**config.mk**
```make
export PLATFORM = asap7
export DESIGN_NAME = w_ingress_ctrl
export DESIGN_NICKNAME = d
export VERILOG_FILES = /design/src/rtl/w_ingress_ctrl.sv
export SDC_FILE = /design/constraint.sdc
export NUM_CORES = 1
export LEC_CHECK = 0
export ABC_AREA = 1
export BUFFER_PORTS_ARGS = -buffer_cell BUFx2_ASAP7_75t_R
export CORE_MARGIN = 1
export CORE_UTILIZATION = 59
export CORNER = BC
export DETAILED_ROUTE_END_ITERATION = 10
export PLACE_DENSITY_LB_ADDON = 0.3
export SYNTH_ARGS = -nofsm -noshare
export SYNTH_HDL_FRONTEND = slang
export SYNTH_SLANG_ARGS = --single-unit
```
**constraint.sdc**
```tcl
# times in ps, capacitances in fF
create_clock -name w_clk -period 670 [get_ports w_clk]
set_input_delay 67 -clock w_clk [delete_from_list [all_inputs] [get_ports w_clk]]
set_output_delay 67 -clock w_clk [all_outputs]
set_load 5 [all_outputs]
```
**src/rtl/w_ingress_ctrl.sv**
```systemverilog
// Write-side ingress of the async FIFO: a two-entry skid buffer feeding the
// pointer block / memory write port, plus registered fill level, almost-full
// flag and a sticky pointer-integrity error derived from the gray pointers.
module w_ingress_ctrl #(
  parameter int DATA_WIDTH   = 8,
  parameter int ADDR_WIDTH   = 4,
  parameter int AFULL_THRESH = 12
) (
  input  logic                  w_clk,
  input  logic                  w_rst_n,
  input  logic                  s_valid,
  input  logic [DATA_WIDTH-1:0] s_data,
  output logic                  s_ready,
  input  logic                  w_full,
  input  logic [ADDR_WIDTH:0]   w_ptr,
  input  logic [ADDR_WIDTH:0]   w_q2_r_ptr,
  output logic                  w_inc,
  output logic [DATA_WIDTH-1:0] w_data,
  output logic [ADDR_WIDTH:0]   w_level,
  output logic                  w_almost_full,
  output logic                  w_ptr_err
);

  localparam int PW = ADDR_WIDTH + 1;
  localparam logic [PW-1:0] DEPTH = {1'b1, {ADDR_WIDTH{1'b0}}};
  localparam logic [PW-1:0] AF_TH = PW'(AFULL_THRESH);

  typedef enum logic [1:0] {
    ST_EMPTY = 2'd0,
    ST_ONE   = 2'd1,
    ST_TWO   = 2'd2
  } state_e;

  // Gray to binary: each binary bit is the XOR of all gray bits at or above it.
  function automatic logic [PW-1:0] gray2bin(input logic [PW-1:0] g);
    logic [PW-1:0] b;
    b[PW-1] = g[PW-1];
    for (int i = PW - 2; i >= 0; i--) begin
      b[i] = b[i+1] ^ g[i];
    end
    return b;
  endfunction

  state_e                state_q, state_d;
  logic [DATA_WIDTH-1:0] head_q, head_d;
  logic [DATA_WIDTH-1:0] tail_q, tail_d;
  logic                  s_ready_q, s_ready_d;
  logic [PW-1:0]         level_q, level_d;
  logic                  afull_q, afull_d;
  logic                  err_q, err_d;
  logic                  acc_s;
  logic                  inc_s;
  logic [PW-1:0]         diff_s;

  // Skid-buffer occupancy FSM, entry steering and registered-ready lookahead.
  // The write strobe is gated by reset so a buffered word never escapes
  // during the cycle in which reset is being applied.
  always_comb begin
    state_d = state_q;
    head_d  = head_q;
    tail_d  = tail_q;
    acc_s   = s_valid & s_ready_q;
    inc_s   = w_rst_n & (state_q != ST_EMPTY) & ~w_full;
    case (state_q)
      ST_EMPTY: begin
        if (acc_s) begin
          state_d = ST_ONE;
          head_d  = s_data;
        end else begin
          state_d = ST_EMPTY;
        end
      end
      ST_ONE: begin
        if (acc_s && inc_s) begin
          head_d = s_data;
        end else if (acc_s) begin
          state_d = ST_TWO;
          tail_d  = s_data;
        end else if (inc_s) begin
          state_d = ST_EMPTY;
        end else begin
          state_d = ST_ONE;
        end
      end
      ST_TWO: begin
        if (inc_s) begin
          state_d = ST_ONE;
          head_d  = tail_q;
        end else begin
          state_d = ST_TWO;
        end
      end
      default: begin
        state_d = ST_EMPTY;
      end
    endcase
    s_ready_d = (state_d != ST_TWO);
  end

  // Occupancy from the binary pointer difference; modulo width handles the wrap.
  always_comb begin
    diff_s  = gray2bin(w_ptr) - gray2bin(w_q2_r_ptr);
    level_d = diff_s;
    afull_d = (diff_s >= AF_TH);
    err_d   = err_q | (diff_s > DEPTH);
  end

  // State and status registers with synchronous active-low reset.
  always_ff @(posedge w_clk) begin
    if (!w_rst_n) begin
      state_q   <= ST_EMPTY;
      head_q    <= {DATA_WIDTH{1'b0}};
      tail_q    <= {DATA_WIDTH{1'b0}};
      s_ready_q <= 1'b0;
      level_q   <= {PW{1'b0}};
      afull_q   <= 1'b0;
      err_q     <= 1'b0;
    end else begin
      state_q   <= state_d;
      head_q    <= head_d;
      tail_q    <= tail_d;
      s_ready_q <= s_ready_d;
      level_q   <= level_d;
      afull_q   <= afull_d;
      err_q     <= err_d;
    end
  end

  assign s_ready       = s_ready_q;
  assign w_inc         = inc_s;
  assign w_data        = head_q;
  assign w_level       = level_q;
  assign w_almost_full = afull_q;
  assign w_ptr_err     = err_q;

endmodule

```
## Yosys cells after proc, flatten, opt, wreduce, memory -nomap -nowiden

Index checks and enable logic that the tools add are counted.

| storage, ports and cells | value |
|---|---|
| register bits | 26 |
| bits of input ports | 22 |
| logic and storage cells | 46 |

| operators by class | value |
|---|---|
| $add $sub $neg | 1 |
| order comparisons | 2 |
| equal/unequal tests | 6 |
| muxes and demuxes | 10 |
| bitwise logic cells | 14 |
| reductions and logical operators | 6 |

Operators by type and width:

| kind | count |
|---|---|
| 8-bit 2-to-1 mux | 3 |
| 8-bit one-hot mux with 3 select lines | 1 |
| 2-bit != test (second input constant) | 4 |
| 1-bit bitwise XOR | 8 |
| 2-bit 2-to-1 mux | 3 |
| 2-bit one-hot mux with 3 select lines | 1 |
| 5-bit by 4-bit >= comparator with 1-bit output (second input constant) | 1 |
| 5-bit > comparator (second input constant) | 1 |
| 5-bit subtractor | 1 |
| 4-bit AND reduction | 1 |
| 1-bit bitwise AND | 3 |
| 3-bit AND reduction | 1 |
| 3-bit nonzero test | 1 |
| 2-bit by 1-bit == test with 1-bit output (second input constant) | 1 |
| 2-bit == test (second input constant) | 1 |
| 2-bit logical NOT | 1 |
| 1-bit 2-to-1 mux | 2 |
| 1-bit inverter | 2 |
| 2-bit nonzero test | 1 |
| 1-bit logical AND | 1 |
| 1-bit OR | 1 |

## Logic depth before layout (Yosys ltp)

Gate-level depths: netlist of the first run.

| depth | value |
|---|---|
| depth after elaboration | 8 |
| mapped depth | 13 |
| depth with buffers taken out | 13 |

## Least setup slack after synthesis of the first run

OpenSTA, ideal clock, no wires.

| timing path | value |
|---|---|
| path kind | in2reg |
| start | input w_q2_r_ptr[3] |
| end | register err_q, in the netlist w_ptr_err |
| library setup time | 14.5 ps |
| arrival | 272.5 ps |
| data required time | 655.5 ps |
| slack | 383.0 ps |
| stages on the path | 13 |
| path buffers | 0 |
| path through | XOR2x2 NAND2x2 AOI21x1 OAI21x1 NAND2x1 NAND2x1 INVx1 FAx1 NAND2x1 NAND2x1 AND3x1 OAI21x1 OAI21x1 |

| between the ends | value |
|---|---|
| word-level cells in the longest chain between the ends | 7 |

RTL lines:

| item | RTL line | text |
|---|---|---|
| from (decl) | 16 | `input logic [ADDR_WIDTH:0] w_q2_r_ptr,` |
| 1-bit bitwise XOR * | 39 | `b[i] = b[i+1] ^ g[i];` |
| 1-bit bitwise XOR (3 in a row) | 39 |  |
| 5-bit subtractor * | 102 | `diff_s = gray2bin(w_ptr) - gray2bin(w_q2_r_ptr);` |
| 5-bit > comparator * | 105 | `err_d = err_q \| (diff_s > DEPTH);` |
| 1-bit OR * | 105 |  |
| to (signal assigned) | 125 | `err_q <= err_d;` |
| to (decl) | 50 | `logic err_q, err_d;` |

Mark *: on every way between the ends. The rest lies on a longest branch, timed or not.
A chain may end at the register's enable or synchronous reset.

## Final worst setup path of the first run

| timing path | value |
|---|---|
| start | input w_q2_r_ptr[4] |
| end | register err_q, in the netlist w_ptr_err |

| between the ends | value |
|---|---|
| word-level cells in the longest chain between the ends | 7 |

RTL lines:

| item | RTL line |
|---|---|
| 1-bit bitwise XOR (4 in a row) | 39 |
| 5-bit subtractor * | 102 |
| 5-bit > comparator * | 105 |
| 1-bit OR * | 105 |

Marks and branches as above.

==> results of run 1 <==
## worst max-delay path, cell delays in order
cell and delay, ps:
BUFx2 15, XOR2x2 29, NAND2x2 16, AOI21x1 15, OAI21x1 13, NAND2x1 13
NAND2x1 19, INVx1 16, FAx1 28, NAND2x1 10, NAND2x1 12, AND3x1 20
OAI21x1 13, OAI21x1 13
## where the power goes
group | switching [mW] | internal (mW)
clock | 0.0178 | 0.00706
sequential | 0.00242 | 0.0678
combinational | 0.0389 | 0.0271
## logic make-up (layout without fill, tap and decap cells)
family                     after synthesis  count (layout)  synth area share, %
DFF                                     26              26                 32.5
buffers and inverters                   50              88                 10.0
xor gates and xnor gates                 8               8                 5.57
AOI/OAI and AO/OA                       68              68                 31.5
adders and majority gates                1               1                0.876
and+or+nand+nor                         48              48                 19.6
## routing by layer
layer	routed length, um	GRT usage (%)
M7	0	0
M6	0	0
M5	16	2.56
M4	36	2.74
M3	156	12.9
M2	146	16.0
## metrics by stage
step	instance area (um^2)	util, %
floorplan	23.3	-
global placement	27.1	73.4
detailed placement	27.1	73.4
CTS	27.4	74.2
global route	27.4	74.2
finish	27.4	74.2
## sequential cells by signal (all words and copies together) (netlist names)
signal,count
s_ready,1
w_data,8
tail_q,8
state_q,2
w_almost_full,1
w_ptr_err,1
w_level,5
## area by class of cell
| class | count | area (um^2) |
|---|---|---|
| flip-flops and latches | 26 | 7.58 |
| fillers | 218 | 9.52 |
| clock buffers | 3 | 0.219 |
| repair buffers | 38 | 2.77 |
| clock inverters | 1 | 0.0729 |
| multi-input cells | 125 | 13.4 |
| well taps | 44 | 1.28 |
| inverters | 46 | 2.04 |
## placed cells by master, fill, tap and decap left out, drive strengths merged, types with 2 or more instances in the layout
master,instances
AND2,7
AO21,18
AOI21,19
BUF,41
DFFHQN,26
INV,47
NAND2,26
NOR2,12
OA21,11
OA211,8
OAI21,10
XNOR2,2
XOR2,6
## final timing paths
path          endpoint  cells after the start  slack [ps]
max          w_ptr_err                     14         394
min reg2reg  tail_q[5]                      1          37
max reg2reg  w_data[4]                      6         458
min          tail_q[5]                      1          37
==> reports/summary.txt, run 1 <==
Status - complete, no violations
Max-Cap Viols - 0
Synthesis-stage register bit count - 26
CTS Hold Bufs - 0
Max IR drop VDD - 0.00198 V
Grt ovf - 0
CTS max path bufs - 2
Fin nets - 263
Worst slew margin - 69.8%
Critical path endpoint category - flip-flop
Post-DRT Antenna Nets - 0
Worst Tran Pin Value - 96.7 ps
First-pass GRT wire length - 626 um
CTS H-Tree Depth - 1
Routed wire per std cell - 1.26 um
Setup Crit Path Kind - in -> reg
Final WS setup - 394 ps
Unique masters post-synth - 23
Mapped Cells - 201
Share of layout cells above drive strength 1 - 34.7%
Initial DRC count - 31
CTS Root Cell - BUFx2
Hold crit path type - reg -> reg
Number of antenna diodes - 0
Unrepaired setup endpoints after global routing - no
Reg-to-reg startpoint - state_q[1]
Slew Viols, Final - 0
Final cycle utilization of the critical path - 41.2%
Post-synth top cells - INVx1 (44), DFFHQNx1 (26), NAND2x1 (22)
Endpoints failing hold - 0
I/O pins - 39
Final WL - 356 um
Finished Layout Cells - 283
Power density cells - 5890 nW/um^2
Area grow syn2layout - 17.4%
WP data required - 697 ps
Place WS - 355 ps
Fraction of registers with async set/reset - 0%
CTS sink count - 26
Clock Skews - 3.49 ps
Mapped Area - 23.3 um^2
Die footprint - 68.7 um^2
Total power - 0.161 mW
Detail Placement HPWL - 301 um
Most used DFF post-synth - DFFHQNx1
Largest net degree at the start of global routing - 18
Crit path from - w_q2_r_ptr[4]
Leading area contributor after synthesis - DFFHQNx1
Crit Path Max Fanout - 4
Syn avg cell area - 0.116 um^2
Via/cell ratio - 5.72
Setup violations, final - 0
Lkg Pwr - 15.8 nW
CTS tree - done
Sequential share of the synthesized area - 32.5%
Clock transition at the registers of the reported paths - 33 ps
Starting Density - 63.2%
DRC - 0
DRT Pass-1 Iters - 2
Vias in the first global route - 1493
Row cnt - 22
Crit path time final - 276 ps
Ranking of synthesized cells by area - DFFHQNx1 (33%), AOI21x1 (9.5%), INVx1 (8.3%)
Total GRT Usage - 7.00%
Top-count cell post-synth - INVx1
Die Y - 8.29 um
Port Buf Inserts - 38
Post-Syn Nets - 224
Fmax - 3630 MHz
Hold Slack - 36.6 ps
Dpl cells - 279
Worst skew pair latency - 37 ps
Share of the synthesized area in the top cell type - 32.5%
Placeable core area - 36.9 um^2
CTS Buf Count - 3
Gp weighted congestion - 0.511
Post-CTS Setup Repair Bufs - 0
Via count - 1618
Critical path launch point type - input pin
Synth warn - 1
Post_cts resized - 0
Min-Delay Startpoint - tail_q[5]
Die W - 8.29 um
Setup TNS after final layout - 0 ps
Critical path arrival - 302 ps
No activity file was read; power rests on OpenSTA's default activity.
==> run 2, diff against run 1 <==
--- a/config.mk
+++ b/config.mk
@@ -8,7 +8,7 @@
 export ABC_AREA = 1
 export BUFFER_PORTS_ARGS = -buffer_cell BUFx2_ASAP7_75t_R
 export CORE_MARGIN = 1
-export CORE_UTILIZATION = 59
+export CORE_UTILIZATION = 50
 export CORNER = BC
 export DETAILED_ROUTE_END_ITERATION = 10
 export PLACE_DENSITY_LB_ADDON = 0.3
==> constraint.sdc (replaced) <==
# times in ps, capacitances in fF
create_clock -name w_clk -period 230 [get_ports w_clk]
set_input_delay 23 -clock w_clk [delete_from_list [all_inputs] [get_ports w_clk]]
set_output_delay 23 -clock w_clk [all_outputs]
set_load 5 [all_outputs]
==> run 2 against run 1 <==
- cell area up 7.1%
- non-clock buffer count grew 20
- power grew to 3.0 times the previous value
- hold slack got worse by 30 ps
- core utilization decreased by 7.2 points
- clock skew down 0.35 ps
- critical path type is now reg -> reg
- clock power rose to 2.9 times the previous value
- count of clock-buffer cells in the layout did not move
- flip-flop and latch count is the same
- die area increased by 14%
==> reports/summary.txt, run 2 (same netlist as run 1, synthesis figures left out) <==
CTS max path bufs - 2 (unchanged)
I/O pins - 39 (unchanged)
Crit path time final - 212 ps
Unrepaired setup endpoints after global routing - no (unchanged)
CTS sink count - 26 (unchanged)
Endpoints failing hold - 0 (unchanged)
Largest net degree at the start of global routing - 18 (unchanged)
Post-DRT Antenna Nets - 0 (unchanged)
Via count - 1687 (was 1618)
Fin nets - 283 (was 263)
Post_cts resized - 0 (unchanged)
First-pass GRT wire length - 649 um (was 626 um)
CTS tree - done (unchanged)
Setup violations, final - 0 (unchanged)
CP max-delay cell - DFFHQNx1 (was XOR2x2)
Status - complete, no violations (unchanged)
Placeable core area - 43.7 um^2 (was 36.9 um^2)
Starting Density - 53.3% (was 63.2%)
Critical path launch point type - flip-flop (was input pin)
Final WL - 370 um (was 356 um)
Via/cell ratio - 5.50 (was 5.72)
Final cycle utilization of the critical path - 92.2%
Number of antenna diodes - 0 (unchanged)
Row cnt - 24 (was 22)
Vias in the first global route - 1589 (was 1493)
Critical path arrival - 241 ps (was 302 ps)
Total GRT Usage - 6.30% (was 7.00%)
Share of layout cells above drive strength 1 - 40.2% (was 34.7%)
Hold Slack - 6.59 ps (was 36.6 ps)
DRT Pass-1 Iters - 3 (was 2)
GRT busiest layer - M2 (unchanged)
CTS Root Cell - BUFx2 (unchanged)
Die W - 8.83 um (was 8.29 um)
DRC - 0 (unchanged)
Port Buf Inserts - 38 (unchanged)
Hold crit path type - in -> reg (was reg -> reg)
Worst slew margin - 69.7% (was 69.8%)
Die Y - 8.83 um (was 8.29 um)
Setup Crit Path Kind - reg -> reg (was in -> reg)
Slew Viols, Final - 0 (unchanged)
Detail Placement HPWL - 322 um (was 301 um)
Clock Skews - 3.14 ps (was 3.49 ps)
Crit-path cells - INVx2, AND2x2, INVx1, AOI22x1, NAND2x1, OA211x2 (was BUFx2, XOR2x2, NAND2x2, AOI21x1, OAI21x1, NAND2x1, NAND2x1, INVx1, FAx1, NAND2x1, NAND2x1, AND3x1, OAI21x1, OAI21x1)
Crit path from - state_q[1] (was w_q2_r_ptr[4])
Worst path max stage delay - 50 ps (was 29 ps)
Max IR drop VDD - 0.00346 V (was 0.00198 V)
Power density cells - 16600 nW/um^2 (was 5890 nW/um^2)
Clock transition at the registers of the reported paths - 32 ps (was 33 ps)
Crit Path Max Fanout - 17 (was 4)
Area grow syn2layout - 25.7% (was 17.4%)
Max-Cap Viols - 0 (unchanged)
CTS Hold Bufs - 0 (unchanged)
Post-CTS Setup Repair Bufs - 0 (unchanged)
Gp weighted congestion - 0.491 (was 0.511)
Worst skew pair latency - 37 ps (about the same)
Most frequent cells in the layout - INVx1 (43), BUFx2 (41), DFFHQNx1 (26), NAND2x1 (22) (was INVx1 (44), BUFx2 (41), DFFHQNx1 (26), NAND2x1 (22), AOI21x1 (19))
Lkg Pwr - 17.4 nW (was 15.8 nW)
Finished Layout Cells - 307 (was 283)
Critical path buffers and inverters - 2 (unchanged)
Die footprint - 77.9 um^2 (was 68.7 um^2)
CTS Buf Count - 3 (unchanged)
Grt ovf - 0 (unchanged)
Dpl cells - 303 (was 279)
Grt M4 use - 3.09% (was 2.74%)
M3 usage in global routing - 11.3% (was 12.9%)
Initial DRC count - 31 (unchanged)
Critical path endpoint category - flip-flop (unchanged)
Min-Delay Startpoint - s_data[1] (was tail_q[5])
Routed wire per std cell - 1.21 um (was 1.26 um)
Commonest non-fill, non-tap cell in the layout - INVx1 (unchanged)
M2 Usage GRT - 15.0% (was 16.0%)
WP data required - 259 ps (was 697 ps)
Total power - 0.488 mW (was 0.161 mW)
Worst Tran Pin Value - 97.0 ps (was 96.7 ps)
CTS H-Tree Depth - 1 (unchanged)
Reg-to-reg startpoint - state_q[1] (unchanged)
Fmax - 4720 MHz
CP delay by family, top - compound AO/OA/AOI/OAI gates (was simple AND/OR/NAND/NOR gates)
-- run 2: cell count changes in the layout (fill, tap and decap cells not counted), sizes merged --
cell and change:
BUF +20
-- run 2: final cells by class --
type                    instances  area, um^2
multi-input cells             125        13.4
clock inverters                 1      0.0729
fillers                       258        14.4
flip-flops and latches         26        7.58
repair buffers                 58        4.58
inverters                      46        2.06
well taps                      48        1.40
clock buffers                   3       0.219
-- run 2: per-stage QoR --
step	instance area, um^2	util, %	TNS [ps]	setup WS (ps)
global route	29.3	67.0	0	8.22
global placement	29.0	66.3	-28.2	-11.1
finish	29.3	67.0	0	18.0
detailed placement	29.0	66.3	-44.2	-16.5
floorplan	23.3	-	-13.2	-6.19
CTS	29.3	67.0	0	19.4
-- run 2: metal layers --
metal / wire (um) / share of wire [%] / up-vias
M2: 154 / 42 / 848
M5: 12 / 3.2 / 0
M1: - / - / 745
M6: 0 / 0 / 0
M4: 40 / 11 / 17
M7: 0 / 0 / -
M3: 161 / 44 / 77
-- run 2: path summary, 6_finish.rpt --
path / endpoint / slack, ps / cells after the start
max: w_data[1] / 18 / 6
min: tail_q[1] / 7 / 4
max reg2reg: w_data[1] / 18 / 6
min reg2reg: tail_q[0] / 36 / 1
-- run 2: tightest hold or removal path, stage by stage --
cell     delay [ps]
BUFx2            10
INVx1             6
AO21x1           13
AOI21x1           5
-- run 2: power breakdown --
| group | total [mW] | leakage (nW) | switching [mW] | internal [mW] |
|---|---|---|---|---|
| combinational | 0.211 | 13.0 | 0.118 | 0.0930 |
| clock | 0.0729 | 0.179 | 0.0524 | 0.0206 |
| sequential | 0.204 | 4.21 | 0.00647 | 0.198 |
